### config.mk
export PLATFORM = asap7
export DESIGN_NAME = kws_wb_master
export DESIGN_NICKNAME = d
export VERILOG_FILES = /design/src/rtl/kws_wb_pkg.sv /design/src/rtl/kws_cmd_fifo.sv /design/src/rtl/kws_wb_master.sv
export SDC_FILE = /design/constraint.sdc
export NUM_CORES = 1
export LEC_CHECK = 0
export ABC_AREA = 0
export ABC_CLOCK_PERIOD_IN_PS = 445
export BUFFER_PORTS_ARGS = -buffer_cell BUFx3_ASAP7_75t_R
export CAP_MARGIN = 20
export CORE_ASPECT_RATIO = 1.2
export CORE_MARGIN = 1
export CORE_UTILIZATION = 54
export CORNER = TC
export CTS_CLUSTER_SIZE = 30
export DETAILED_ROUTE_END_ITERATION = 10
export PLACE_DENSITY_LB_ADDON = 0.25
export RECOVER_POWER = 25
export SETUP_SLACK_MARGIN = 5.0
export SYNTH_ARGS = -nofsm -noshare
export SYNTH_HDL_FRONTEND = slang
export SYNTH_HIERARCHICAL = 1
export SYNTH_MINIMUM_KEEP_SIZE = 0
export SYNTH_SLANG_ARGS = --single-unit
### constraint.sdc
# times in ps, capacitances in fF
create_clock -name clk -period 445 [get_ports clk]
set_input_delay 22.25 -clock clk [delete_from_list [all_inputs] [get_ports clk]]
set_output_delay 22.25 -clock clk [all_outputs]
set_load 1 [all_outputs]
### src/rtl/kws_wb_pkg.sv
// Shared types and widths for the KWS Wishbone initiator and its command FIFO.
package kws_wb_pkg;

    localparam int WB_AW = 32;
    localparam int WB_DW = 32;
    localparam int WB_SW = 4;
    localparam int CMD_W = 1 + WB_SW + WB_AW + WB_DW;

    typedef enum logic [1:0] {
        ST_IDLE = 2'd0,
        ST_BUS  = 2'd1,
        ST_RESP = 2'd2
    } state_e;

    typedef struct packed {
        logic             we;
        logic [WB_SW-1:0] sel;
        logic [WB_AW-1:0] adr;
        logic [WB_DW-1:0] dat;
    } cmd_t;

endpackage

### src/rtl/kws_cmd_fifo.sv
// Synchronous command FIFO with a registered head word, valid whenever !empty.
module kws_cmd_fifo #(
    parameter int WIDTH = 69,
    parameter int DEPTH = 4
) (
    input  logic             clk,
    input  logic             rst_n,
    input  logic             push,
    input  logic [WIDTH-1:0] din,
    input  logic             pop,
    output logic [WIDTH-1:0] dout,
    output logic             full,
    output logic             empty
);

    localparam int AW = $clog2(DEPTH);
    localparam logic [AW:0] FULL_CNT = (AW + 1)'(DEPTH);

    logic [WIDTH-1:0] mem_q [DEPTH];
    logic [AW-1:0]    wr_ptr_q, wr_ptr_d;
    logic [AW-1:0]    rd_ptr_q, rd_ptr_d;
    logic [AW:0]      count_q, count_d;
    logic [WIDTH-1:0] dout_q, dout_d;
    logic             do_push, do_pop;

    always_comb begin
        do_push  = push && (count_q != FULL_CNT);
        do_pop   = pop && (count_q != '0);
        wr_ptr_d = wr_ptr_q;
        rd_ptr_d = rd_ptr_q;
        count_d  = count_q;
        dout_d   = dout_q;
        if (do_push) wr_ptr_d = wr_ptr_q + AW'(1);
        if (do_pop)  rd_ptr_d = rd_ptr_q + AW'(1);
        if (do_push && !do_pop) count_d = count_q + (AW + 1)'(1);
        if (!do_push && do_pop) count_d = count_q - (AW + 1)'(1);
        // The head register always holds the oldest entry still stored.
        if (do_pop) begin
            if (count_q > (AW + 1)'(1)) dout_d = mem_q[rd_ptr_q + AW'(1)];
            else if (do_push)           dout_d = din;
        end else if (do_push && count_q == '0) begin
            dout_d = din;
        end
    end

    always_ff @(posedge clk) begin
        if (do_push) mem_q[wr_ptr_q] <= din;
    end

    always_ff @(posedge clk or negedge rst_n) begin
        if (!rst_n) begin
            wr_ptr_q <= '0;
            rd_ptr_q <= '0;
            count_q  <= '0;
            dout_q   <= '0;
        end else begin
            wr_ptr_q <= wr_ptr_d;
            rd_ptr_q <= rd_ptr_d;
            count_q  <= count_d;
            dout_q   <= dout_d;
        end
    end

    assign dout  = dout_q;
    assign full  = (count_q == FULL_CNT);
    assign empty = (count_q == '0);

endmodule

### src/rtl/kws_wb_master.sv
// Wishbone classic initiator: queued commands issued one at a time, one response each.
module kws_wb_master
    import kws_wb_pkg::*;
#(
    parameter int FIFO_DEPTH     = 4,
    parameter int TIMEOUT_CYCLES = 255
) (
    input  logic             clk,
    input  logic             rst_n,
    input  logic             cmd_valid,
    output logic             cmd_ready,
    input  logic             cmd_we,
    input  logic [WB_SW-1:0] cmd_sel,
    input  logic [WB_AW-1:0] cmd_addr,
    input  logic [WB_DW-1:0] cmd_data,
    output logic             rsp_valid,
    input  logic             rsp_ready,
    output logic [WB_DW-1:0] rsp_data,
    output logic             rsp_err,
    output logic             busy,
    output logic             wbm_cyc_o,
    output logic             wbm_stb_o,
    output logic             wbm_we_o,
    output logic [WB_SW-1:0] wbm_sel_o,
    output logic [WB_AW-1:0] wbm_adr_o,
    output logic [WB_DW-1:0] wbm_dat_o,
    input  logic [WB_DW-1:0] wbm_dat_i,
    input  logic             wbm_ack_i
);

    localparam int CNT_W = $clog2(TIMEOUT_CYCLES + 1);
    localparam logic [CNT_W-1:0] CNT_MAX = CNT_W'(TIMEOUT_CYCLES);

    state_e           state_q, state_d;
    logic [CNT_W-1:0] cnt_q, cnt_d;
    logic             cyc_q, cyc_d;
    logic             we_q, we_d;
    logic [WB_SW-1:0] sel_q, sel_d;
    logic [WB_AW-1:0] adr_q, adr_d;
    logic [WB_DW-1:0] dat_q, dat_d;
    logic             rsp_valid_q, rsp_valid_d;
    logic [WB_DW-1:0] rsp_data_q, rsp_data_d;
    logic             rsp_err_q, rsp_err_d;

    cmd_t cmd_in, cmd_head;
    logic fifo_full, fifo_empty, fifo_pop;

    assign cmd_in = '{we: cmd_we, sel: cmd_sel, adr: cmd_addr, dat: cmd_data};

    kws_cmd_fifo #(
        .WIDTH (CMD_W),
        .DEPTH (FIFO_DEPTH)
    ) u_fifo (
        .clk   (clk),
        .rst_n (rst_n),
        .push  (cmd_valid),
        .din   (cmd_in),
        .pop   (fifo_pop),
        .dout  (cmd_head),
        .full  (fifo_full),
        .empty (fifo_empty)
    );

    always_comb begin
        state_d     = state_q;
        cnt_d       = cnt_q;
        cyc_d       = cyc_q;
        we_d        = we_q;
        sel_d       = sel_q;
        adr_d       = adr_q;
        dat_d       = dat_q;
        rsp_valid_d = rsp_valid_q;
        rsp_data_d  = rsp_data_q;
        rsp_err_d   = rsp_err_q;
        fifo_pop    = 1'b0;
        case (state_q)
            ST_IDLE: begin
                if (!fifo_empty) begin
                    fifo_pop = 1'b1;
                    we_d     = cmd_head.we;
                    sel_d    = cmd_head.sel;
                    adr_d    = cmd_head.adr;
                    dat_d    = cmd_head.dat;
                    cyc_d    = 1'b1;
                    cnt_d    = '0;
                    state_d  = ST_BUS;
                end
            end
            ST_BUS: begin
                cnt_d = cnt_q + CNT_W'(1);
                // Ack wins over a timeout landing on the same edge.
                if (wbm_ack_i) begin
                    cyc_d       = 1'b0;
                    rsp_valid_d = 1'b1;
                    rsp_err_d   = 1'b0;
                    rsp_data_d  = we_q ? '0 : wbm_dat_i;
                    state_d     = ST_RESP;
                end else if (cnt_d == CNT_MAX) begin
                    cyc_d       = 1'b0;
                    rsp_valid_d = 1'b1;
                    rsp_err_d   = 1'b1;
                    rsp_data_d  = '0;
                    state_d     = ST_RESP;
                end
            end
            ST_RESP: begin
                if (rsp_ready) begin
                    rsp_valid_d = 1'b0;
                    cnt_d       = '0;
                    state_d     = ST_IDLE;
                end
            end
            default: state_d = ST_IDLE;
        endcase
    end

    always_ff @(posedge clk or negedge rst_n) begin
        if (!rst_n) begin
            state_q     <= ST_IDLE;
            cnt_q       <= '0;
            cyc_q       <= 1'b0;
            we_q        <= 1'b0;
            sel_q       <= '0;
            adr_q       <= '0;
            dat_q       <= '0;
            rsp_valid_q <= 1'b0;
            rsp_data_q  <= '0;
            rsp_err_q   <= 1'b0;
        end else begin
            state_q     <= state_d;
            cnt_q       <= cnt_d;
            cyc_q       <= cyc_d;
            we_q        <= we_d;
            sel_q       <= sel_d;
            adr_q       <= adr_d;
            dat_q       <= dat_d;
            rsp_valid_q <= rsp_valid_d;
            rsp_data_q  <= rsp_data_d;
            rsp_err_q   <= rsp_err_d;
        end
    end

    assign cmd_ready = !fifo_full;
    assign busy      = !fifo_empty || (state_q != ST_IDLE);
    assign wbm_cyc_o = cyc_q;
    assign wbm_stb_o = cyc_q;
    assign wbm_we_o  = we_q;
    assign wbm_sel_o = sel_q;
    assign wbm_adr_o = adr_q;
    assign wbm_dat_o = dat_q;
    assign rsp_valid = rsp_valid_q;
    assign rsp_data  = rsp_data_q;
    assign rsp_err   = rsp_err_q;

endmodule

---- Yosys cells after proc, flatten, opt, wreduce, memory -nomap -nowiden ----
Memory sizes are Yosys's and may differ from the RTL's.
Index checks and enable logic that the tools add are counted.
Widths: inputs -> output; s select.
operators by class
  reduce and logical (&&, ||, !) cells .... 27
  $lt $le $gt $ge ......................... 1
  bitwise gates (word level) .............. 1
  eq/ne operators ......................... 9
  mux-type cells .......................... 30
  add/subtract/negate cells ............... 5
operators by type and width
  operator             number
  $mux 69              4
  $mux 32              3
  $pmux 8 s3           1
  $mux 8               2
  $reduce_and 3->1     4
  $reduce_bool 2->1    6
  $mux 1               11
  $add 8x1->8 const B  1
  $eq 8x8->1 const B   1
  $mux 2               4
  $mux 3               2
  $ne 3x3->1 const B   2
  $pmux 2 s3           1
  $reduce_and 2->1     3
  $reduce_bool 3->1    2
  $logic_and 1x1->1    5
  $add 2x1->2 const B  2
  $logic_not 1->1      4
  $ne 2x2->1 const B   2
  $pmux 1 s2           2
  $add 3x1->3 const B  1
  $eq 3x3->1 const B   1
  $gt 3x1->1 const B   1
  $logic_not 3->1      1
  7 further kinds      7
storage, ports and cells
  RAM bits ................................ 276
  bits of input ports ..................... 106
  word-level logic and storage cells ...... 88
  memories kept ........................... 1
  output and inout port bits .............. 107
  register bits ........................... 190
memory list
  memory        words  bits a word  read ports  clocked after Yosys merged registers in  write ports  line                RTL
  u_fifo.mem_q  4      69           1           0                                        1            kws_cmd_fifo.sv:19  logic [WIDTH-1:0] mem_q [DEPTH];

---- Depth between registers and ports, before layout ----
Gate-level depths: netlist of run 1.
  word-level depth ........................ 8
  gate-level depth with buffers ........... 14
  depth with buffers taken out ............ 7

---- Hierarchy ----
Netlist of run 1, hierarchy kept.
by module, submodules not included
  module         area an instance (um2)  cells an instance  instances  seq. area each (um2)
  kws_cmd_fifo   242.290                 1874               1          109.292
  kws_wb_master  75.291                  511                1          43.215

---- Worst setup path before layout of run 1 ----
OpenSTA, ideal clock, no wires.
  path type ............................... register -> register
  from .................................... register u_fifo.count_q[0]
  to ...................................... register u_fifo.dout_q[2] (netlist: u_fifo/dout[2])
  arrival time ............................ 416.3 ps
  data required time ...................... 426.2 ps
  cell stages (with the launch flop) ...... 14
  path slack .............................. 9.8 ps
  setup time .............................. 18.8 ps
  path buffers ............................ 7
  period minus slack after synthesis ...... 435.2 ps
  path through ............................ DFFASRHQNx1 > AND3x1 > BUFx6f > INVx1 > AND3x1 > BUFx2 > BUFx2 > BUFx2 > BUFx2 > AND2x2 > BUFx2 > BUFx3 > OA21x2 > AO22x2
between the ends
  word-level cells in the longest chain between the ends .. 6
  elaborated cells between the ends (all ways) .. 14
  classes of those cells .................. order compare (1); eq/ne (2); mux (4); reduce/logical (7)
RTL lines
  item                                                              line                 RTL
  start: declaration                                                kws_cmd_fifo.sv:22   logic [AW:0] count_q, count_d;
  start signal: assignment                                          kws_cmd_fifo.sv:59   count_q <= count_d;
  $logic_not 3->1 (*)                                               kws_cmd_fifo.sv:66   assign empty = (count_q == '0);
  net fifo_empty                                                    kws_wb_master.sv:46  logic fifo_full, fifo_empty, fifo_pop;
  $mux 1 (*)                                                        kws_wb_master.sv:78  if (!fifo_empty) begin
  $mux 1 (*)                                                        kws_wb_master.sv:76  case (state_q)
  net fifo_pop                                                      kws_wb_master.sv:46
  $logic_and 1x1->1 (*)                                             kws_cmd_fifo.sv:28   do_pop = pop && (count_q != '0);
  $ne 3x2->1 (no source line) or $reduce_bool 2->1 (tied branches)  --
  $reduce_and 2->1 (no source line)                                 --
  end signal: assignment                                            kws_cmd_fifo.sv:60   dout_q <= dout_d;
  end: declaration                                                  kws_cmd_fifo.sv:23   logic [WIDTH-1:0] dout_q, dout_d;
The timed path passes the listed nets; every way through them passes the cells marked *.
A chain may end at the register's enable or synchronous reset.

---- Worst setup path after layout of run 1 ----
  from .................................... register u_fifo.count_q[0]
  to ...................................... register u_fifo.dout_q[20] (netlist: u_fifo/dout[20])
between the ends
  word-level cells in the longest chain between the ends .. 6
  elaborated cells between the ends (all ways) .. 14
  classes of those cells .................. order compare (1); eq/ne (2); mux (4); reduce/logical (7)
RTL lines
  item                                                              line
  $logic_not 3->1 (*)                                               kws_cmd_fifo.sv:66
  net fifo_empty                                                    kws_wb_master.sv:46
  $mux 1                                                            kws_wb_master.sv:78
  $mux 1                                                            kws_wb_master.sv:76
  $logic_and 1x1->1                                                 kws_cmd_fifo.sv:28
  $ne 3x2->1 (no source line) or $reduce_bool 2->1 (tied branches)  --
  $reduce_and 2->1 (no source line)                                 --
Marks and branches as above.

==> results.md, run 1 <==
* Status: finished with violations
* Failing checks: slew limit
* Fin crit period at 410 ps
* Min-Delay Path Class: in -> reg
* Synth top area cells: DFFHQNx1 (25%), DFFASRHQNx1 (23%), AO21x1 (9.6%)
* Final worst slack at 34.9 ps
* Ports at 213
* Antenna fix cells at 0
* Crit. Startpoint: u_fifo/count_q[0]$_DFFE_PN0P_
* DRC at 0
* Overall routing resource usage at 12.7%
* Final Hold Fails at 0
* Worst skew pair latency at 96 ps
* Achievable frequency at 2440 MHz
* Max incr delay on CP at roughly 80 ps
* Main synth FF type: DFFHQNx1
* Commonest cells in the netlist: INVx1 (398), AO21x1 (350), DFFHQNx1 (276), AND3x1 (252), DFFASRHQNx1 (190)
* Setup CP Type: reg -> reg
* Post-cts resize count at 0
* Synth-to-layout area growth at 18.8%
* Post-Syn Area at 318 sq um
* Die height at 28.6 um
* Cells after Synth at approximately 2400
* Setup TNS at 0 ps
* Post-synthesis sequential area ratio at 48.0%
* Crit end category: flip-flop
* Largest area contributor in the netlist: DFFHQNx1
* Full die area at a little under 700 sq um
* CTS sink count at 466
* First-pass GRT wire length at 11.7 mm
* Worst EP arrival at just under 500 ps
* Count leader, synth: INVx1
* Worst-margin pin slew at approximately 380 ps
* Grt ovf at 0
* Setup crit start kind: flip-flop
* Total of max-cap violations at 0
* Maximum net fanout on the critical path at 44
* Fraction of layout cells with a size suffix above 1 at 35.9%
* Critical-path cell list: AND3x1, INVx1, AND3x1, BUFx3, OAI22x1, BUFx3, AO22x1
* Clock-pin slew on the worst setup and hold paths at 18 ps
* CTS buffer count at 24
* Wirelength, routed at 7.43 mm
* CP delay by family, top: buffers and inverters
* PortBufs at 212
* Slowest CP cell: DFFASRHQNx1
* Routed WL per cell at 2.27 um
* Clock root cell: BUFx8
* Flops & latches, synth at 466
* Number of global-route vias before repair at 22700
* Critical Path RT at 517 ps
* Final setup viols at 0
* Synth async-reset ratio at 40.8%
* Routability congestion estimate at 0.548
* Vias per std cell at between 7 and 8
* Peak VDD IR at between 0.01 and 0.015 V
* CTS tree: done
* Buf/Inv on CP at 3
* Clock Tree Buf Depth at 3
* Starting Density at 54.3%
* Hold Crit Start: cmd_addr[6]
* Final layout net count at roughly 3200
* Total via count in the routed design at approximately 24000
* DP Wirelength at 4.07 mm
* Syn Area/Cell at 0.133 sq um
* Top-area cell type share of the netlist area at 25.3%
* First drt pass iteration count at 4
* Warnings from Yosys at 33
* Leak Pwr at around 0.29 uW
* Num rows at slightly below 100
* Core ar. at 584 sq um
* Unrepaired setup endpoints after global routing: false
* Clock Skews at between 10 and 15 ps
* Max-slew headroom at -17.8%
* Worst slack, placed at roughly 46 ps
* Largest net degree at the start of global routing at 141
* Starting DRC count in detailed routing at 683
* Period utilization at 92.2%
* Netlist cell types at 35
* Fillers at roughly 3000
* # H-tree levels at 1
* Postcts setup bufs at 0
* Antenna-violating nets left at 0
* PD cells at 18400 nW/um^2
* Worst r2r src: u_fifo/count_q[0]$_DFFE_PN0P_
* Max-slew violation count at 140
* Die W at 24.1 um
==> what timing repair did <==
action,in CTS,in global routing
endpoints found under the hold margin,446,1
endpoints found under the setup margin,0,0
hold buffers,407,1
==> metrics by stage <==
stage               util [%]  hold WS, ps  power, uW  cell area [sq um]  instances
floorplan                  -         1.09       5380                326       2573
global placement        57.9         37.6       5800                338       2817
detailed placement      57.9         37.8       5850                338       2817
CTS                     64.6        0.163       6910                378       3267
global route            64.6        0.561       7150                377       3268
finish                  64.6         4.20       6940                377       3268
==> kinds of logic after synthesis <==
group | share of synthesized area [%]
compound gates | 27.3
buf+inv | 10.6
simple gates | 13.7
flops | 48.0
xor+xnor | 0.354
other cells | 0.0275
==> power by group <==
| part | switching [uW] | internal, uW | leakage, uW | total (uW) |
|---|---|---|---|---|
| Sequential | 327 | 2260 | 0.0959 | 2590 |
| Combinational | 1750 | 1740 | 0.177 | 3490 |
| Clock | 420 | 436 | 0.0147 | 857 |
| Total | 2490 | 4440 | 0.288 | 6940 |
==> final cells by class <==
class                           count  area [sq um]  area share (%)
Tie cell                          190          8.31            2.20
Clock buffer                       36          9.23            2.45
Multi-Input combinational cell   1320           131            34.8
Timing Repair Buffer              655          52.2            13.8
Clock inverter                      7         0.481           0.127
Inverter                          398          17.5            4.64
Tap cell                          196          5.72            1.51
Sequential cell                   466           153            40.4
==> layer usage <==
layer | GRT usage (%) | vias to the layer above | wire length [um]
M6 | 0 | 0 | 0
M1 | - | 9092 | -
M2 | 30.2 | 13300 | 2640
M7 | 0 | - | 0
M4 | 2.25 | 152 | 842
M5 | 1.87 | 0 | 149
M3 | 27.4 | 1705 | 3790
==> worst register-to-register path: stages, from the launching register on <==
cell and delay (ps):
DFFASRHQNx1 80, AND3x1 55, INVx1 24, AND3x1 34
BUFx3 42, OAI22x1 30, BUFx3 67, AO22x1 55
==> sequential cells by signal, summed over array words and instances, names as in the netlist <==
signal	cells
u_fifo/mem_q	276
u_fifo/dout	69
rsp_data	32
wbm_adr_o	32
wbm_dat_o	32
cnt_q	8
wbm_sel_o	4
u_fifo/count_q	3
state_q	2
u_fifo/rd_ptr_q	2
u_fifo/wr_ptr_q	2
rsp_err	1
rsp_valid	1
wbm_cyc_o	1
wbm_we_o	1
==> path summary, 6_finish.rpt <==
kind | depth (start not counted) | to | slack [ps]
hold reg to reg | 1 | rsp_valid$_DFFE_PN0P_ | 57
setup / recovery | 7 | u_fifo/dout[20]$_DFFE_PN0P_ | 35
setup reg to reg | 7 | u_fifo/dout[20]$_DFFE_PN0P_ | 35
max in group asynchronous | 6 | wbm_dat_o[21]$_DFFE_PN0P_ | 270
hold / removal | 5 | u_fifo/mem_q[1][38]$_DFFE_PP_ | 4
min in group asynchronous | 5 | wbm_adr_o[25]$_DFFE_PN0P_ | 22
==> cells in the final DEF, fill, tap and decap left out, types with 71 or more instances in the layout <==
| cell | synthesis | layout |
|---|---|---|
| OA211x2 | 140 | 140 |
| INVx1 | 398 | 395 |
| BUFx2 | 146 | 413 |
| AO21x1 | 350 | 350 |
| DFFASRHQNx1 | 190 | 190 |
| OR2x2 | 140 | 140 |
| AOI21x1 | 71 | 71 |
| OAI21x1 | 74 | 74 |
| AND3x1 | 252 | 252 |
| NOR2x1 | 75 | 75 |
| TIEHIx1 | 2 | 190 |
| DFFHQNx1 | 276 | 276 |
| BUFx3 | 36 | 230 |
| OA21x2 | 72 | 72 |
(Power assumes the default switching activity.)
==> run 2: changes to the inputs <==
Settings changed: BUFFER_PORTS_ARGS -buffer_cell BUFx3_ASAP7_75t_R to default, CAP_MARGIN 20 to 0, CORE_UTILIZATION 54 to 57, DONT_BUFFER_PORTS from default to 1.
==> results.md, run 2 (same netlist as run 1, synthesis figures left out) <==
* Routed WL per cell at 2.36 um (was 2.27 um)
* Core ar. at 551 sq um (was 584 sq um)
* Total of max-cap violations at 1 (was 0)
* Worst r2r src: u_fifo/count_q[0]$_DFFE_PN0P_ (unchanged)
* Commonest cells after routing, fill and taps aside: BUFx2 (569), INVx1 (396), AO21x1 (350), DFFHQNx1 (276), AND3x1 (252) (was BUFx2 (413), INVx1 (395), AO21x1 (350), DFFHQNx1 (276), AND3x1 (252))
* Starting DRC count in detailed routing at 691 (was 683)
* Post-route cell area at 371 sq um (was 377 sq um)
* CTS buffer count at 24 (unchanged)
* Placed Instances at 2603 (was 2817)
* Fraction of layout cells with a size suffix above 1 at 34.8% (was 35.9%)
* Critical Path RT at 517 ps (about the same)
* PortBufs at 0 (was 212)
* Hold Crit Start: cmd_valid (was cmd_addr[6])
* Unrepaired setup endpoints after global routing: false (unchanged)
* Overall power at 6860 uW (was 6940 uW)
* Setup crit start kind: flip-flop (unchanged)
* Cell Count, Final, Fillers Out at 3211 (was 3268)
* Synth-to-layout area growth at 16.8% (was 18.8%)
* Clock-pin slew on the worst setup and hold paths at 22 ps (was 18 ps)
* Achievable frequency at 2410 MHz (was 2440 MHz)
* R2r setup slk at 30 ps (was 35 ps)
* Clock Tree Buf Depth at 3 (unchanged)
* Die height at 27.9 um (was 28.6 um)
* Worst R2R End: u_fifo/dout[7]$_DFFE_PN0P_ (was u_fifo/dout[20]$_DFFE_PN0P_)
* # H-tree levels at 1 (unchanged)
* Final setup viols at 0 (unchanged)
* Final Hold Fails at 0 (unchanged)
* DRC at 0 (unchanged)
* Hold_ws at 4.02 ps (was 4.20 ps)
* Period utilization at 93.4% (was 92.2%)
* Largest Register: u_fifo/mem_q (unchanged)
* Setup CP Type: reg -> reg (unchanged)
* Routability congestion estimate at 0.535 (was 0.548)
* Crit end category: flip-flop (unchanged)
* Peak VDD IR at 0.0116 V (was 0.0109 V)
* Wirelength, routed at 7.58 mm (was 7.43 mm)
* Maximum net fanout on the critical path at 63 (was 44)
* Max FFs per register at 276 (unchanged)
* Worst skew pair latency at 96 ps (about the same)
* Overall routing resource usage at 13.5% (was 12.7%)
* Vias per std cell at 7.56 (was 7.42)
* R2R cell count at 7 (unchanged)
* Leak Pwr at 0.279 uW (was 0.288 uW)
* Worst-margin pin slew at 552 ps (was 377 ps)
* Worst EP arrival at 487 ps (was 482 ps)
* Failing checks: capacitance limit, slew limit (was slew limit)
* Hold-critical path endpoint: u_fifo/mem_q[2][42]$_DFFE_PP_ (was u_fifo/mem_q[1][38]$_DFFE_PP_)
* Min-Delay Path Class: in -> reg (unchanged)
* Most common cell after layout, fill and taps aside: BUFx2 (unchanged)
* Antenna fix cells at 0 (unchanged)
* Starting Density at 57.6% (was 54.3%)
* Grt ovf at 0 (unchanged)
* Worst Hold Depth at 3 (was 5)
* Max-slew violation count at 177 (was 140)
* Die W at 23.5 um (was 24.1 um)
* Clock root cell: BUFx8 (unchanged)
* DP Wirelength at 4.01 mm (was 4.07 mm)
* Full die area at 656 sq um (was 690 sq um)
* Max-slew headroom at -72.5% (was -17.8%)
* Largest net degree at the start of global routing at 141 (unchanged)
* CTS tree: done (unchanged)
* Antenna-violating nets left at 0 (unchanged)
* Status: finished with violations (unchanged)
* First drt pass iteration count at 4 (unchanged)
* Ports at 213 (unchanged)
* Clock Skews at 10.4 ps (was 10.7 ps)
* Total via count in the routed design at 24300 (about the same)
* Setup TNS at 0 ps (unchanged)
* Final layout net count at 3109 (was 3161)
* Num rows at 95 (was 98)
* Dpl cell area at 320 sq um (was 338 sq um)
* Fin crit period at 415 ps (was 410 ps)
* PD cells at 18500 nW/um^2 (was 18400 nW/um^2)
* First-pass GRT wire length at 11.7 mm (about the same)
* CTS sink count at 466 (unchanged)
* Number of global-route vias before repair at 22400 (was 22700)
==> run 2: cell count changes in the layout (fill, tap and decap cells not counted) <==
cell          previous run  this run
INVx3                    6         4
BUFx10                   6         5
BUFx4                    1         0
BUFx2                  413       569
INVx2                    3         1
BUFx8                    4         7
CKINVDCx5p33             0         1
BUFx4f                   2         0
BUFx3                  230        26
INVx1                  395       396
==> run 2: layer usage <==
metal	wire length (um)	track usage [%]	vias to the layer above	part of all wire [%]
M1	-	-	8989	-
M2	2540	31.3	13100	34
M3	3890	29.5	2015	51
M4	998	2.71	167	13
M5	147	1.83	4	1.9
M6	3	0	2	0.040
M7	1	0	-	0.013
==> run 2: critical path: stages, from the launching register on <==
cell,delay [ps]
DFFASRHQNx1,82
AND3x1,46
INVx1,28
AND3x1,45
AND2x2,31
BUFx6f,50
OA21x2,45
AO22x1,23
==> run 2: timing repair <==
action / CTS / global route
endpoints found under the setup margin: 0 / 0
hold buffers: 532 / 32
setup buffers: 0 / 0
endpoints found under the hold margin: 582 / 21
==> run 2: final cells by class <==
class / count / area, sq um
Tap cell: 190 / 5.54
Inverter: 398 / 17.5
Timing Repair Buffer: 603 / 45.4
Tie cell: 190 / 8.31
Clock buffer: 39 / 9.55
Multi-Input combinational cell: 1320 / 131
Sequential cell: 466 / 153
Clock inverter: 5 / 0.583
Fill cell: 2675 / 180
==> run 2: stage by stage <==
stage,util (%),setup WS [ps]
2_1_floorplan,-,9.83
3_3_place_gp,58.0,54.9
3_5_place_dp,58.0,44.8
4_1_cts,66.9,37.5
5_1_grt,67.3,29.1
6_report,67.3,29.6
==> run 2: worst max-delay path by stage <==
stage / startpoint / to / slack [ps] / cells after the start
2_1_floorplan: u_fifo/count_q[0]$_DFFE_PN0P_ / u_fifo/dout[2]$_DFFE_PN0P_ / 10 / 13
3_3_place_gp: u_fifo/count_q[0]$_DFFE_PN0P_ / u_fifo/dout[8]$_DFFE_PN0P_ / 55 / 7
3_5_place_dp: u_fifo/count_q[0]$_DFFE_PN0P_ / u_fifo/dout[6]$_DFFE_PN0P_ / 45 / 7
4_1_cts: u_fifo/count_q[0]$_DFFE_PN0P_ / u_fifo/dout[67]$_DFFE_PN0P_ / 37 / 7
5_1_grt: u_fifo/count_q[0]$_DFFE_PN0P_ / u_fifo/dout[9]$_DFFE_PN0P_ / 29 / 7
6_report: u_fifo/count_q[0]$_DFFE_PN0P_ / u_fifo/dout[7]$_DFFE_PN0P_ / 30 / 7
==> run 2: power by group <==
group | switching [uW] | leakage (uW) | internal [uW]
clock | 419 | 0.0150 | 448
combinational | 1750 | 0.168 | 1650
sequential | 331 | 0.0959 | 2260
==> run 3: changes to the inputs <==
Settings changed: CORE_MARGIN 1 to default, MAX_ROUTING_LAYER from default to M5, SYNTH_HIERARCHICAL 1 to default, SYNTH_MINIMUM_KEEP_SIZE 0 to default.
==> results.md, run 3 <==
* Antenna-violating nets left at 0 (unchanged)
* Netlist cell types at 37 (was 35)
* Post-Syn Area at 314 sq um (was 318 sq um)
* Final setup viols at 0 (unchanged)
* Cells after Synth at 2218 (was 2385)
* Grt ovf at 0 (unchanged)
* Main synth FF type: DFFHQNx1 (unchanged)
* Postcts setup bufs at 0 (unchanged)
* First drt pass iteration count at 4 (unchanged)
* Largest Register: u_fifo.mem_q (was u_fifo/mem_q)
* CTS buffer count at 24 (unchanged)
* Status: finished with violations (unchanged)
* Max FFs per register at 276 (unchanged)
* Ports at 213 (unchanged)
* Final layout net count at 2988 (was 3109)
* Worst slack, placed at 99.4 ps (was 44.8 ps)
* Top-area cell type share of the netlist area at 25.6% (was 25.3%)
* Total of max-cap violations at 0 (was 1)
* Critical Path RT at 518 ps (was 517 ps)
* Synth-to-layout area growth at 17.4% (was 16.8%)
* Final worst slack at 48.0 ps (was 29.6 ps)
* Starting DRC count in detailed routing at 649 (was 691)
* # H-tree levels at 1 (unchanged)
* Final Hold Fails at 0 (unchanged)
* Unrepaired setup endpoints after global routing: false (unchanged)
* Syn Area/Cell at 0.142 sq um (was 0.133 sq um)
* Min-Delay Path Class: in -> reg (unchanged)
* Total via count in the routed design at 23300 (was 24300)
* Achievable frequency at 2520 MHz (was 2410 MHz)
* Clock root cell: BUFx8 (unchanged)
* Core ar. at 543 sq um (was 551 sq um)
* Vias per std cell at 7.54 (was 7.56)
* Synth async-reset ratio at 40.8% (unchanged)
* Antenna fix cells at 0 (unchanged)
* Routed WL per cell at 2.33 um (was 2.36 um)
* PD cells at 19400 nW/um^2 (was 18500 nW/um^2)
* Flops & latches, synth at 466 (unchanged)
* Crit end category: flip-flop (unchanged)
* Post-layout util at 67.9% (was 67.3%)
* Failing checks: slew limit (was capacitance limit, slew limit)
* Num rows at 94 (was 95)
* Full die area at 649 sq um (was 656 sq um)
* Most common cell after layout, fill and taps aside: BUFx2 (unchanged)
* Worst skew pair latency at 97 ps (was 96 ps)
* DRC at 0 (unchanged)
* Clock Skews at 11.2 ps (was 10.4 ps)
* Count leader, synth: AO21x1 (was INVx1)
* Overall routing resource usage at 16.6% (was 13.5%)
* CTS sink count at 466 (unchanged)
* Setup CP Type: reg -> reg (unchanged)
* Largest area contributor in the netlist: DFFHQNx1 (unchanged)
* Synth top area cells: DFFHQNx1 (26%), DFFASRHQNx1 (23%), AO21x1 (7.9%) (was DFFHQNx1 (25%), DFFASRHQNx1 (23%), AO21x1 (9.6%))
* Number of global-route vias before repair at 21200 (was 22400)
* Register Area at 153 sq um (unchanged)
* Clock-pin slew on the worst setup and hold paths at 20 ps (was 22 ps)
* Fillers at 2612 (was 2675)
* Area of the multi-input gates at 132 sq um (was 131 sq um)
* Largest net degree at the start of global routing at 151 (was 141)
* Fin crit period at 397 ps (was 415 ps)
* Clock Tree Buf Depth at 3 (unchanged)
* PortBufs at 0 (unchanged)
* Leak Pwr at 0.279 uW (about the same)
* Starting Density at 57.9% (was 57.6%)
* Fraction of layout cells with a size suffix above 1 at 39.8% (was 34.8%)
* CTS tree: done (unchanged)
* Post-synthesis sequential area ratio at 48.6% (was 48.0%)
* Maximum net fanout on the critical path at 36 (was 63)
* Period utilization at 89.2% (was 93.4%)
* Wirelength, routed at 7.19 mm (was 7.58 mm)
* Commonest cells after routing, fill and taps aside: BUFx2 (622), AO21x1 (285), DFFHQNx1 (276), INVx1 (264) (was BUFx2 (569), INVx1 (396), AO21x1 (350), DFFHQNx1 (276), AND3x1 (252))
* Routability congestion estimate at 0.592 (was 0.535)
* Max-slew violation count at 180 (was 177)
* Commonest cells in the netlist: AO21x1 (285), DFFHQNx1 (276), INVx1 (266), DFFASRHQNx1 (190), AND3x1 (149) (was INVx1 (398), AO21x1 (350), DFFHQNx1 (276), AND3x1 (252), DFFASRHQNx1 (190))
* Setup TNS at 0 ps (unchanged)
* Max-slew headroom at -59.8% (was -72.5%)
* Post-route cell area at 369 sq um (was 371 sq um)
* Die W at 23.4 um (was 23.5 um)
* Peak VDD IR at 0.00899 V (was 0.0116 V)
* Dpl cell area at 314 sq um (was 320 sq um)
* Worst EP arrival at 470 ps (was 487 ps)
* First-pass GRT wire length at 11.0 mm (was 11.7 mm)
* Warnings from Yosys at 1 (was 33)
* Worst-margin pin slew at 511 ps (was 552 ps)
* DP Wirelength at 3.73 mm (was 4.01 mm)
* Die height at 27.7 um (was 27.9 um)
* Setup crit start kind: flip-flop (unchanged)
==> run 3: cell types whose count changed after synthesis, moves of 10 or more <==
cell     change
NOR2x1      -68
BUFx3       +12
AND3x1     -103
OAI22x1     +63
AO21x1      -65
AO22x1      -44
AO221x1     -24
BUFx2       -40
INVx1      -132
OA21x2      +71
AOI21x1     +65
BUFx4f      +10
NAND2x1     +82
==> run 3: path summary, 6_finish.rpt <==
path | depth (start not counted) | from | slack, ps | to
hold reg to reg | 1 | u_fifo.dout[13]$_DFFE_PN0P_ | 58 | u_fifo.dout[13]$_DFFE_PN0P_
max in group asynchronous | 6 | rst_n | 109 | cnt_q[6]$_DFFE_PN0P_
min in group asynchronous | 5 | rst_n | 71 | cnt_q[4]$_DFFE_PN0P_
hold / removal | 3 | cmd_valid | 2 | u_fifo.mem_q[1][22]$_DFFE_PP_
setup reg to reg | 7 | u_fifo.count_q[2]$_DFFE_PN0P_ | 48 | u_fifo.dout[16]$_DFFE_PN0P_
setup / recovery | 7 | u_fifo.count_q[2]$_DFFE_PN0P_ | 48 | u_fifo.dout[16]$_DFFE_PN0P_
==> run 3: final cells by class <==
class / count / area share [%]
clock buffers: 38 / 2.44
multi-input cells: 1292 / 35.8
tie cells: 190 / 2.25
well taps: 188 / 1.49
clock inverters: 6 / 0.194
flip-flops and latches: 466 / 41.4
inverters: 267 / 3.20
repair buffers: 641 / 13.2
==> run 3: what timing repair did <==
action,CTS,global route
hold buffers,497,119
hold endpoints to repair,582,56
setup endpoints to repair,0,0
==> run 3: per-stage QoR <==
step | total power (uW) | hold WS, ps | std cells
4_1_cts | 7060 | -60.9 | 2969
2_1_floorplan | 5690 | 1.09 | 2407
6_report | 7160 | 1.62 | 3088
5_1_grt | 7390 | 1.70 | 3088
3_3_place_gp | 5790 | 4.54 | 2428
3_5_place_dp | 5850 | 5.04 | 2428
==> run 3: cell families after synthesis <==
| group | after synthesis | synth area share, % |
|---|---|---|
| AO/OA/AOI/OAI | 877 | 30.2 |
| flip-flops | 466 | 48.6 |
| buffers and inverters | 459 | 9.36 |
| AND/OR/NAND/NOR | 409 | 11.6 |
| XOR/XNOR | 6 | 0.306 |
| other | 1 | 0.0139 |
==> run 3: worst max-delay path, cell delays in order, from the launching register on <==
cell,delay [ps]
DFFASRHQNx1,93
NAND2x1,43
AND2x2,74
BUFx6f,46
OAI21x1,19
BUFx2,27
OAI22x1,14
BUFx2,27
==> run 3: power by group <==
part | switching, uW | internal, uW
Combinational | 1830 | 1810
Sequential | 384 | 2290
Clock | 424 | 420
Total | 2640 | 4520
==> run 3: metal layers <==
| layer | GRT usage (%) | up-vias | wire length, um |
|---|---|---|---|
| M1 | - | 8642 | - |
| M2 | 28.7 | 12900 | 2450 |
| M3 | 28.6 | 1543 | 3820 |
| M4 | 1.94 | 214 | 705 |
| M5 | 2.13 | 0 | 214 |
| M6 | - | 0 | 0 |
| M7 | - | - | 0 |
